## config.mk

```make
export PLATFORM = asap7
export DESIGN_NAME = data_memory_access_unit
export DESIGN_NICKNAME = d
export VERILOG_FILES = /design/src/rtl/data_memory_access_unit.sv
export SDC_FILE = /design/constraint.sdc
export NUM_CORES = 1
export LEC_CHECK = 0
export ABC_AREA = 1
export BUFFER_PORTS_ARGS = -buffer_cell BUFx2_ASAP7_75t_R
export CELL_PAD_IN_SITES_DETAIL_PLACEMENT = 1
export CELL_PAD_IN_SITES_GLOBAL_PLACEMENT = 1
export CORE_MARGIN = 2
export CORE_UTILIZATION = 42
export CORNER = WC
export CTS_CLUSTER_DIAMETER = 30
export DETAILED_ROUTE_END_ITERATION = 10
export PLACE_DENSITY_LB_ADDON = 0.1
export SLEW_MARGIN = 10
export SYNTH_ARGS = -nofsm -noshare
export SYNTH_HDL_FRONTEND = slang
export SYNTH_SLANG_ARGS = --single-unit
```

## constraint.sdc

```tcl
# times in ps, capacitances in fF
create_clock -name clock -period 475 [get_ports clock]
set_clock_uncertainty 20 [all_clocks]
set_input_delay 47.5 -clock clock [delete_from_list [all_inputs] [get_ports clock]]
set_output_delay 47.5 -clock clock [all_outputs]
set_load 10 [all_outputs]
```

## src/rtl/data_memory_access_unit.sv

```systemverilog
// Load/store initiator for the data memory: one request at a time, holds the
// memory enable for WAIT_CYCLES cycles. Optional macro: DMEM_ADDR_RANGE_CHECK_EN.
module data_memory_access_unit #(
    parameter int unsigned WAIT_CYCLES = 1,
    parameter int unsigned MEM_DEPTH   = 256
) (
    input  logic        clock,
    input  logic        reset,
    input  logic        req_valid,
    output logic        req_ready,
    input  logic        req_write,
    input  logic [15:0] req_address,
    input  logic [15:0] req_data,
    output logic        resp_valid,
    output logic [15:0] resp_data,
    output logic        resp_fault,
    output logic [15:0] AddressBus,
    output logic [15:0] InputBus,
    input  logic [15:0] OutputBus,
    output logic        sig_enable_write,
    output logic        sig_enable_read
);

    localparam int unsigned DATA_W = 16;
    localparam int unsigned CNT_W  = 4;

    localparam logic [1:0] IDLE   = 2'd0;
    localparam logic [1:0] ACCESS = 2'd1;
    localparam logic [1:0] RESP   = 2'd2;

    // Reject out-of-range parameter sets at elaboration.
    if (WAIT_CYCLES < 1 || WAIT_CYCLES > 15 || MEM_DEPTH < 1) begin : g_param_check
        $error("data_memory_access_unit: WAIT_CYCLES must be 1..15 and MEM_DEPTH >= 1");
    end

    logic [1:0]        state, state_d;
    logic [CNT_W-1:0]  cnt, cnt_d;
    logic              write_q, write_d;
    logic              req_ready_d;
    logic              resp_valid_d;
    logic              resp_fault_d;
    logic [DATA_W-1:0] resp_data_d;
    logic [DATA_W-1:0] addr_d;
    logic [DATA_W-1:0] wdata_d;
    logic              en_wr_d;
    logic              en_rd_d;
    logic              addr_fault;

`ifdef DMEM_ADDR_RANGE_CHECK_EN
    assign addr_fault = 32'(req_address) >= MEM_DEPTH;
`else
    assign addr_fault = 1'b0;
`endif

    // Next-state and next-output logic.
    always_comb begin
        state_d      = state;
        cnt_d        = cnt;
        write_d      = write_q;
        req_ready_d  = req_ready;
        resp_valid_d = 1'b0;
        resp_fault_d = 1'b0;
        resp_data_d  = resp_data;
        addr_d       = AddressBus;
        wdata_d      = InputBus;
        en_wr_d      = sig_enable_write;
        en_rd_d      = sig_enable_read;

        case (state)
            IDLE: begin
                en_wr_d = 1'b0;
                en_rd_d = 1'b0;
                if (req_valid && req_ready) begin
                    req_ready_d = 1'b0;
                    if (addr_fault) begin
                        state_d      = RESP;
                        resp_valid_d = 1'b1;
                        resp_fault_d = 1'b1;
                    end else begin
                        state_d = ACCESS;
                        write_d = req_write;
                        addr_d  = req_address;
                        wdata_d = req_data;
                        cnt_d   = CNT_W'(WAIT_CYCLES);
                        en_wr_d = req_write;
                        en_rd_d = !req_write;
                    end
                end
            end
            ACCESS: begin
                cnt_d = cnt - CNT_W'(1);
                if (cnt == CNT_W'(1)) begin
                    state_d      = RESP;
                    en_wr_d      = 1'b0;
                    en_rd_d      = 1'b0;
                    resp_valid_d = 1'b1;
                    if (!write_q) begin
                        resp_data_d = OutputBus;
                    end
                end
            end
            RESP: begin
                state_d     = IDLE;
                req_ready_d = 1'b1;
            end
            default: begin
                state_d     = IDLE;
                req_ready_d = 1'b1;
                en_wr_d     = 1'b0;
                en_rd_d     = 1'b0;
            end
        endcase
    end

    // State and registered outputs.
    always_ff @(posedge clock or negedge reset) begin
        if (!reset) begin
            state            <= IDLE;
            cnt              <= '0;
            write_q          <= 1'b0;
            req_ready        <= 1'b1;
            resp_valid       <= 1'b0;
            resp_fault       <= 1'b0;
            resp_data        <= '0;
            AddressBus       <= '0;
            InputBus         <= '0;
            sig_enable_write <= 1'b0;
            sig_enable_read  <= 1'b0;
        end else begin
            state            <= state_d;
            cnt              <= cnt_d;
            write_q          <= write_d;
            req_ready        <= req_ready_d;
            resp_valid       <= resp_valid_d;
            resp_fault       <= resp_fault_d;
            resp_data        <= resp_data_d;
            AddressBus       <= addr_d;
            InputBus         <= wdata_d;
            sig_enable_write <= en_wr_d;
            sig_enable_read  <= en_rd_d;
        end
    end

endmodule

```

==> results.json, run 1 <==
{
  "status": "finished, final reports clean",
  "fp.dieH_um": 14.3,
  "drive_above_1_share": 0.487,
  "cts_hold_buf": 93,
  "drcViolationCount": 0,
  "cts_buffers": 9,
  "grt_max_degree": 45,
  "path_class": "reg2reg",
  "die_area_um2": 203,
  "worst_path_largest_cell_delay_ps": 137,
  "wl_um": 1240,
  "post-cts-setup-buffers": 0,
  "setup_viol": 0,
  "syn_area_um2": 44.2,
  "m2Wirelength_um": 431,
  "avgSynthCellArea_um2": 0.156,
  "route.m4.wl_um": 99,
  "gr-usage-all-layers": 0.0707,
  "rrSetupSlack_ps": 42,
  "gp_congestion": 0.553,
  "critical_path_arrival_ps": 476,
  "endpoint": "resp_data[9]$_DFFE_PN0P_",
  "cts_tree": "built",
  "clock_sinks": 59,
  "crit_path_end_kind": "register",
  "area_growth_pct": 46.6,
  "synth_seq_area_share": 0.506,
  "hp-class": "in2reg",
  "ios": 105,
  "path_cells": "NAND2x2 -> INVx4 -> NAND3x2 -> OAI21x1 -> NAND2x2",
  "maxSlewHeadroom": 0.177,
  "max_cap_viol_count": 0,
  "core_area_um2": 102,
  "portBuffers": 103,
  "final-seq-area_um2": 22.4,
  "dieWidth_um": 14.3,
  "avgViaCountPerCell": 5.80,
  "start_kind": "register",
  "r2r-start": "state[1]$_DFFE_PN0P_",
  "rows": 37,
  "wl_per_cell_um": 1.97,
  "worst_path_most_repeated_cell": "NAND2x2",
  "critPathSlowestCell": "DFFASRHQNx1",
  "worst-slew-pin-transition_ps": 264,
  "worstPathMaxFanout": 16,
  "clockBufferDepth": 2,
  "fillers": 833,
  "multi_input_area_um2": 17.2,
  "ir_worst_vdd_mv": 4.65,
  "grt_pass1_wl_um": 1860,
  "grt_pass1_vias": 3507,
  "cellPowerDensity_mw_per_mm2": 12500,
  "hp-start": "req_address[9]",
  "num_vias": 3652,
  "dr_wl_m3_um": 609,
  "reg2reg_to": "resp_data[9]$_DFFE_PN0P_",
  "rr_worst_depth": 5,
  "rsz0062_at_grt": "false",
  "ant_nets": 0,
  "start_util": 0.434,
  "synth_warnings": 1,
  "yosysUniqueCellTypes": 27,
  "clkTransAtPathRegs_ps": 45,
  "required_ps": 518,
  "leakage_nw": 584,
  "cts-root-buf": "BUFx2",
  "h-tree-depth": 3,
  "fin_tns_setup_ps": 0,
  "netlist_instances": 284,
  "hold_viol_final": 0,
  "crit_start": "state[1]$_DFFE_PN0P_",
  "slew_violations": 0,
  "ys_ff_latch": 59,
  "diodes": 0,
  "overflow": 0,
  "min_period_over_period": 0.911,
  "drt_pass1_iterations": 4,
  "insertion_delay_ps": 96,
  "period_needed_ps": 433,
  "nNetsFinal": 603,
  "place_hpwl_um": 788,
  "max_freq_ghz": 2.31,
  "first_iter_violations": 48,
  "design_area_um2": 64.8,
  "placed_cell_area_um2": 55.4
}
[cells in the mapped netlist]
cell type | number | area, um2
BUFx2 | 11 | 0.802
AND3x1 | 32 | 2.80
NAND2x2 | 13 | 1.90
BUFx12f | 2 | 0.525
INVx2 | 12 | 0.700
AOI21x1 | 3 | 0.350
BUFx8 | 1 | 0.175
NOR2x1 | 4 | 0.350
OAI21x1 | 19 | 2.22
AO21x1 | 35 | 3.06
TIELOx1 | 1 | 0.0437
INVx1 | 49 | 2.14
DFFASRHQNx1 | 59 | 22.4
XOR2x2 | 2 | 0.321
INVx3 | 1 | 0.0729
OAI22x1 | 1 | 0.146
INVx4 | 1 | 0.0875
AND2x2 | 1 | 0.0875
AO22x1 | 1 | 0.131
NAND3x2 | 10 | 2.92
OA21x2 | 1 | 0.102
NOR3x2 | 1 | 0.292
NAND3x1 | 7 | 1.12
TIEHIx1 | 1 | 0.0437
BUFx3 | 1 | 0.0875
NOR3x1 | 1 | 0.160
NAND2x1 | 14 | 1.22
[metal layers]
layer / vias up / share of wire / track usage
M3: 220 / 0.49 / 0.140
M6: 2 / 0 / 0
M4: 83 / 0.080 / 0.0269
M7: - / 0.0040 / 0.00278
M1: 1351 / - / -
M2: 1994 / 0.35 / 0.142
M5: 2 / 0.077 / 0.0364
[state kept, by name, summed over array words and instances, names as in the netlist]
register,flops
InputBus,16
cnt,4
resp_valid,1
write_q,1
sig_enable_read,1
state,2
sig_enable_write,1
AddressBus,16
req_ready,1
resp_data,16
[report_power, final]
group	switching, mW	internal, mW	total (mW)
logic	0.365	0.139	0.505
clock network	0.0422	0.0466	0.0889
registers	0.0256	0.191	0.217
[cell usage in the layout, fill, tap and decap left out, types with 2 or more instances in the layout]
| cell type | instances |
|---|---|
| BUFx2 | 216 |
| INVx1 | 49 |
| NOR2x1 | 4 |
| BUFx3 | 3 |
| BUFx10 | 2 |
| NAND3x1 | 7 |
| NAND2x1 | 14 |
| AND3x1 | 32 |
| DFFASRHQNx1 | 59 |
| XOR2x2 | 2 |
| TIEHIx1 | 59 |
| INVx4 | 2 |
| NAND3x2 | 10 |
| NAND2x2 | 13 |
| OAI21x1 | 19 |
| INVx3 | 2 |
| INVx2 | 12 |
| BUFx6f | 2 |
| BUFx8 | 3 |
| AO21x1 | 35 |
| AOI21x1 | 3 |
[worst max-delay path: cells and delay by family, from the launching register on]
family,cells,cell delay (ps)
AO/OA/AOI/OAI,1,42
buffers and inverters,1,28
flip-flops,1,137
AND/OR/NAND/NOR,3,167
[final cells by class]
cell class / count / area share
tap: 74 / 0.0333
sequential: 59 / 0.345
inverter: 63 / 0.0463
clock inverter: 2 / 0.00247
timing repair buffer: 213 / 0.243
multi-input combinational: 145 / 0.265
clock buffer: 14 / 0.0245
tie: 60 / 0.0405
[worst min path at each step]
stage | to | depth (start not counted)
global route | AddressBus[9]$_DFFE_PN0P_ | 4
global placement | sig_enable_write$_DFFE_PN0P_ | 1
detailed placement | sig_enable_write$_DFFE_PN0P_ | 1
CTS | InputBus[15]$_DFFE_PN0P_ | 4
floorplan | req_ready$_DFFE_PN1P_ | 0
finish | AddressBus[9]$_DFFE_PN0P_ | 4
[kinds of logic (layout without fill, tap and decap cells)]
family,after synthesis,after routing,share of synthesized area
flip-flops,59,59,0.506
buffers and inverters,78,292,0.104
other,2,60,0.00198
AO/OA/AOI/OAI,60,60,0.136
AND/OR/NAND/NOR,83,83,0.245
XOR/XNOR,2,2,0.00725
[through the flow]
step | utilization | total power [mW] | instances | hold WS (ps) | setup slack (ps)
2_1_floorplan | - | 0.632 | 342 | -15.3 | 79.4
3_3_place_gp | 0.544 | 0.709 | 510 | 65.6 | 59.5
3_5_place_dp | 0.544 | 0.714 | 510 | 66.1 | 53.4
4_1_cts | 0.628 | 0.812 | 619 | 0.0338 | 47.6
5_1_grt | 0.636 | 0.838 | 630 | -0.0737 | 26.9
6_report | 0.636 | 0.811 | 630 | 8.30 | 42.4
(Power assumes the default switching activity.)
==> inputs of run 2 (changes only) <==
--- a/config.mk
+++ b/config.mk
@@ -7,14 +7,12 @@
 export LEC_CHECK = 0
 export ABC_AREA = 1
 export BUFFER_PORTS_ARGS = -buffer_cell BUFx2_ASAP7_75t_R
-export CELL_PAD_IN_SITES_DETAIL_PLACEMENT = 1
-export CELL_PAD_IN_SITES_GLOBAL_PLACEMENT = 1
 export CORE_MARGIN = 2
-export CORE_UTILIZATION = 42
+export CORE_UTILIZATION = 45
 export CORNER = WC
 export CTS_CLUSTER_DIAMETER = 30
 export DETAILED_ROUTE_END_ITERATION = 10
-export PLACE_DENSITY_LB_ADDON = 0.1
+export PLACE_DENSITY = 0.72
 export SLEW_MARGIN = 10
 export SYNTH_ARGS = -nofsm -noshare
 export SYNTH_HDL_FRONTEND = slang
==> run 2 against run 1 <==
  * Final area down 1.3%
  * Via count down 4.8%
  * Setup slack better by 7.8 ps
  * Clock power up 3.1%
  * Critical path type unchanged
  * Highest routed layer is now M5
==> results.json, run 2 (synthesis gave the netlist of run 1 again) <==
{
  "status": "finished, final reports clean",
  "nNetsFinal": 591,
  "worstPathMaxFanout": 16,
  "core_area_um2": 95.5,
  "required_ps": 517,
  "final_cell_mix": "BUFx2 (202), DFFASRHQNx1 (59), TIEHIx1 (59), INVx1 (49), AO21x1 (35)",
  "ant_nets": 0,
  "grt_pass1_vias": 3263,
  "clock_sinks": 59,
  "fin_cells": 615,
  "dp_cells": 509,
  "fin_tns_setup_ps": 0,
  "cts_buffers": 9,
  "grt_pass1_wl_um": 1660,
  "max_cap_viol_count": 0,
  "insertion_delay_ps": 90,
  "start_kind": "register",
  "hp-class": "in2reg",
  "path_class": "reg2reg",
  "clkTransAtPathRegs_ps": 48,
  "start_util": 0.463,
  "hold_viol_final": 0,
  "reg_top3": "AddressBus x16, InputBus x16, resp_data x16",
  "die_area_um2": 194,
  "ir_worst_vdd_mv": 4.16,
  "worst-slew-pin-transition_ps": 176,
  "gp_congestion": 0.541,
  "dieWidth_um": 13.9,
  "drcViolationCount": 0,
  "first_iter_violations": 74,
  "rows": 36,
  "min_period_over_period": 0.894,
  "diodes": 0,
  "layout_commonest_cell": "BUFx2",
  "slew_violations": 0,
  "portBuffers": 103,
  "area_growth_pct": 44.7,
  "num_vias": 3477,
  "cellPowerDensity_mw_per_mm2": 12600,
  "drive_above_1_share": 0.475,
  "period_needed_ps": 425,
  "overflow": 0,
  "leakage_nw": 578,
  "avgViaCountPerCell": 5.65,
  "gr-usage-all-layers": 0.0659,
  "ios": 105,
  "rrSetupSlack_ps": 50,
  "setup_viol": 0,
  "crit_path_end_kind": "register",
  "post-cts-setup-buffers": 0,
  "rsz0062_at_grt": "false",
  "wl_um": 1050,
  "clockBufferDepth": 2,
  "critical_path_arrival_ps": 467,
  "drt_pass1_iterations": 3,
  "grt_max_degree": 42,
  "max_freq_ghz": 2.35,
  "cts_tree": "built",
  "place_hpwl_um": 746,
  "wl_per_cell_um": 1.71,
  "fp.dieH_um": 13.9,
  "maxSlewHeadroom": 0.451,
  "h-tree-depth": 3,
  "cts-root-buf": "BUFx2"
}
[run 2: cell count changes in the layout (fill, tap and decap cells not counted)]
| cell | change |
|---|---|
| INVx3 | -1 |
| BUFx8 | -3 |
| BUFx5 | -1 |
| BUFx10 | +3 |
| INVx5 | +1 |
| BUFx6f | +1 |
| BUFx3 | +2 |
| BUFx2 | -14 |
| INVx4 | -1 |
[run 2: area by class of cell]
class                      instances  area [um2]
tap                               72        2.10
timing repair buffer             201        14.9
fill                             494        31.5
sequential                        59        22.4
clock inverter                     1       0.102
tie                               60        2.62
inverter                          63        3.00
multi-input combinational        145        17.2
clock buffer                      14        1.68
[run 2: final timing paths]
check                                               to                        start  cells after the start
setup / recovery              resp_data[5]$_DFFE_PN0P_         state[1]$_DFFE_PN0P_                      5
hold / removal               AddressBus[7]$_DFFE_PN0P_               req_address[7]                      4
setup reg to reg              resp_data[5]$_DFFE_PN0P_         state[1]$_DFFE_PN0P_                      5
hold reg to reg            sig_enable_read$_DFFE_PN0P_  sig_enable_read$_DFFE_PN0P_                      1
max in group asynchronous    resp_data[15]$_DFFE_PN0P_                        reset                      5
min in group asynchronous        req_ready$_DFFE_PN1P_                        reset                      5
[run 2: repair_timing]
item                       in CTS  in global routing
setup endpoints to repair       0                  0
hold endpoints to repair       93                 14
hold buffers                   77                 14
[run 2: metrics by stage]
stage	area, um2	setup slack [ps]	hold slack (ps)	util	power, mW
4_1_cts	63.0	50.7	0.141	0.659	0.812
2_1_floorplan	46.8	79.4	-15.3	-	0.632
3_5_place_dp	55.5	57.8	63.8	0.581	0.713
5_1_grt	64.0	34.5	-0.846	0.670	0.837
3_3_place_gp	55.5	60.2	63.4	0.581	0.709
6_report	64.0	50.3	7.34	0.670	0.809
[run 2: critical path, cell delays in order (launching register included)]
cell         delay, ps
DFFASRHQNx1        136
NAND2x2             66
INVx4               28
NAND3x2             73
OAI21x1             41
NAND2x2             26
[run 2: per-layer routing]
metal,GRT usage,vias to the layer above,routed length (um)
M2,0.134,1859,356
M5,0.0339,0,97
M3,0.133,207,517
M6,0,0,0
M4,0.0227,83,79
M1,-,1328,-
M7,0,-,0
[run 2: power by group]
part / leakage [nW] / internal (mW) / switching (mW)
clock network: 31.5 / 0.0503 / 0.0414
registers: 136 / 0.191 / 0.0243
logic: 411 / 0.139 / 0.361
==> inputs of run 3 (changes only) <==
--- a/config.mk
+++ b/config.mk
@@ -12,7 +12,7 @@
 export CORNER = WC
 export CTS_CLUSTER_DIAMETER = 30
 export DETAILED_ROUTE_END_ITERATION = 10
-export PLACE_DENSITY = 0.72
+export PLACE_DENSITY_LB_ADDON = 0.3
 export SLEW_MARGIN = 10
 export SYNTH_ARGS = -nofsm -noshare
 export SYNTH_HDL_FRONTEND = slang
==> run 3 against run 2 <==
  * Register-to-register slack better by 2 ps
  * Maximum frequency grew 0.40%
  * Total power fell by 0.72%
  * Sequential power about the same
  * Setup slack improved by 1.7 ps
  * Final area up 0.50%
  * Routed wire length up 2.9%
  * Clock power is 7.5% lower
  * Count of clock-buffer cells in the layout unchanged
  * Sequential share of layout area shrank 0.17 points
  * Critical path depth shrank 1
  * Largest power group unchanged
  * First-iteration DRC count up 34%
==> results.json, run 3 (synthesis gave the netlist of run 1 again) <==
{
  "wl_per_cell_um": 1.73,
  "diodes": 0,
  "overflow": 0,
  "placed_cell_area_um2": 55.6,
  "critical_path_arrival_ps": 468,
  "grt_pass1_wl_um": 1680,
  "holdWs_ps": 6.62,
  "start_kind": "register",
  "drive_above_1_share": 0.484,
  "fin_cells": 624,
  "status": "finished, final reports clean",
  "cts_buffers": 9,
  "worstPathMaxFanout": 32,
  "drcViolationCount": 0,
  "die_area_um2": 194,
  "critPathSlowestCell": "DFFASRHQNx1",
  "ios": 105,
  "ant_nets": 0,
  "nNetsFinal": 599,
  "ir_worst_vdd_mv": 5.06,
  "dp_cells": 511,
  "rsz0062_at_grt": "false",
  "core_area_um2": 95.5,
  "min_period_over_period": 0.891,
  "slew_violations": 0,
  "place_hpwl_um": 752,
  "max_freq_ghz": 2.36,
  "crit_path_end_kind": "register",
  "route.m4.wl_um": 87,
  "hold_viol_final": 0,
  "area_growth_pct": 45.4,
  "cts-root-buf": "BUFx2",
  "pre_cts_slack_ps": 59.6,
  "max_cap_viol_count": 0,
  "leakage_nw": 577,
  "required_ps": 520,
  "final_cell_mix": "BUFx2 (215), DFFASRHQNx1 (59), TIEHIx1 (59), INVx1 (49), AO21x1 (35)",
  "portBuffers": 103,
  "post-cts-setup-buffers": 0,
  "rows": 36,
  "path_cells": "AND2x2 -> BUFx2 -> AND3x1 -> AO21x1",
  "cellPowerDensity_mw_per_mm2": 12500,
  "hp-class": "in2reg",
  "m2Wirelength_um": 354,
  "crit_family": "flip-flops",
  "gr-usage-all-layers": 0.0665,
  "avgViaCountPerCell": 5.70,
  "cts_tree": "built",
  "drt_pass1_iterations": 2,
  "dr_wl_m3_um": 547,
  "path_class": "reg2reg",
  "dieWidth_um": 13.9,
  "grt_max_degree": 33,
  "worst-slew-pin-transition_ps": 263,
  "insertion_delay_ps": 91,
  "h-tree-depth": 3,
  "wl_um": 1080,
  "gp_congestion": 0.523,
  "first_iter_violations": 99,
  "worst_path_largest_cell_delay_ps": 130,
  "fp.dieH_um": 13.9,
  "layout_commonest_cell": "BUFx2",
  "clock_sinks": 59,
  "reg_top3": "AddressBus x16, InputBus x16, resp_data x16",
  "period_needed_ps": 423,
  "setup_ws_ps": 52.0,
  "maxSlewHeadroom": 0.179,
  "clockBufferDepth": 2,
  "cp_num_buf_inv": 1,
  "num_vias": 3557,
  "grt_pass1_vias": 3370,
  "setup_viol": 0,
  "design_area_um2": 64.3,
  "clkTransAtPathRegs_ps": 45,
  "start_util": 0.463,
  "fin_tns_setup_ps": 0
}
## run 3: cell count changes in the layout (fill, tap and decap cells not counted), moves of 2 or more
cell	previous run	this run
BUFx2	202	215
BUFx10	5	2
BUFx3	5	2
BUFx6f	3	1
BUFx8	0	2
## run 3: worst register-to-register path: stages, from the launching register on
cell         delay [ps]
DFFASRHQNx1         130
AND2x2               51
BUFx2                95
AND3x1               73
AO21x1               28
## run 3: layout make-up
class | instances | area (um2)
fillers | 480 | 31.2
flip-flops and latches | 59 | 22.4
multi-input cells | 145 | 17.2
repair buffers | 209 | 15.4
inverters | 63 | 3.00
tie cells | 60 | 2.62
well taps | 72 | 2.10
clock buffers | 14 | 1.49
clock inverters | 2 | 0.175
## run 3: layer usage
layer / part of all wire / vias up / GRT usage
M1: - / 1344 / -
M7: 0 / - / 0
M6: 0 / 0 / 0
M5: 0.086 / 0 / 0.0362
M3: 0.51 / 238 / 0.138
M2: 0.33 / 1883 / 0.131
M4: 0.080 / 92 / 0.0203
## run 3: path summary, 6_finish.rpt
path,startpoint,endpoint,slack [ps],depth (start not counted)
worst max-delay path,state[1]$_DFFE_PN0P_,AddressBus[11]$_DFFE_PN0P_,52,4
worst min-delay path,req_address[12],AddressBus[12]$_DFFE_PN0P_,7,4
worst max register to register,state[1]$_DFFE_PN0P_,AddressBus[11]$_DFFE_PN0P_,52,4
worst min register to register,sig_enable_read$_DFFE_PN0P_,sig_enable_read$_DFFE_PN0P_,63,1
max in group asynchronous,reset,req_ready$_DFFE_PN1P_,302,4
min in group asynchronous,reset,resp_data[5]$_DFFE_PN0P_,9,4
## run 3: what timing repair did
action                                 in CTS  in global routing
resized for setup                           0                  0
hold buffers                               82                 15
endpoints found under the hold margin      78                 15
## run 3: power by group
part | internal, mW | leakage [nW] | switching, mW
logic | 0.139 | 413 | 0.362
registers | 0.191 | 136 | 0.0244
clock network | 0.0430 | 27.3 | 0.0418
## run 3: stage by stage
stage | power (mW) | utilization
final | 0.803 | 0.673
after global routing | 0.830 | 0.673
after CTS | 0.805 | 0.662
after detailed placement | 0.712 | 0.582
after global placement | 0.709 | 0.582
after floorplan | 0.632 | -
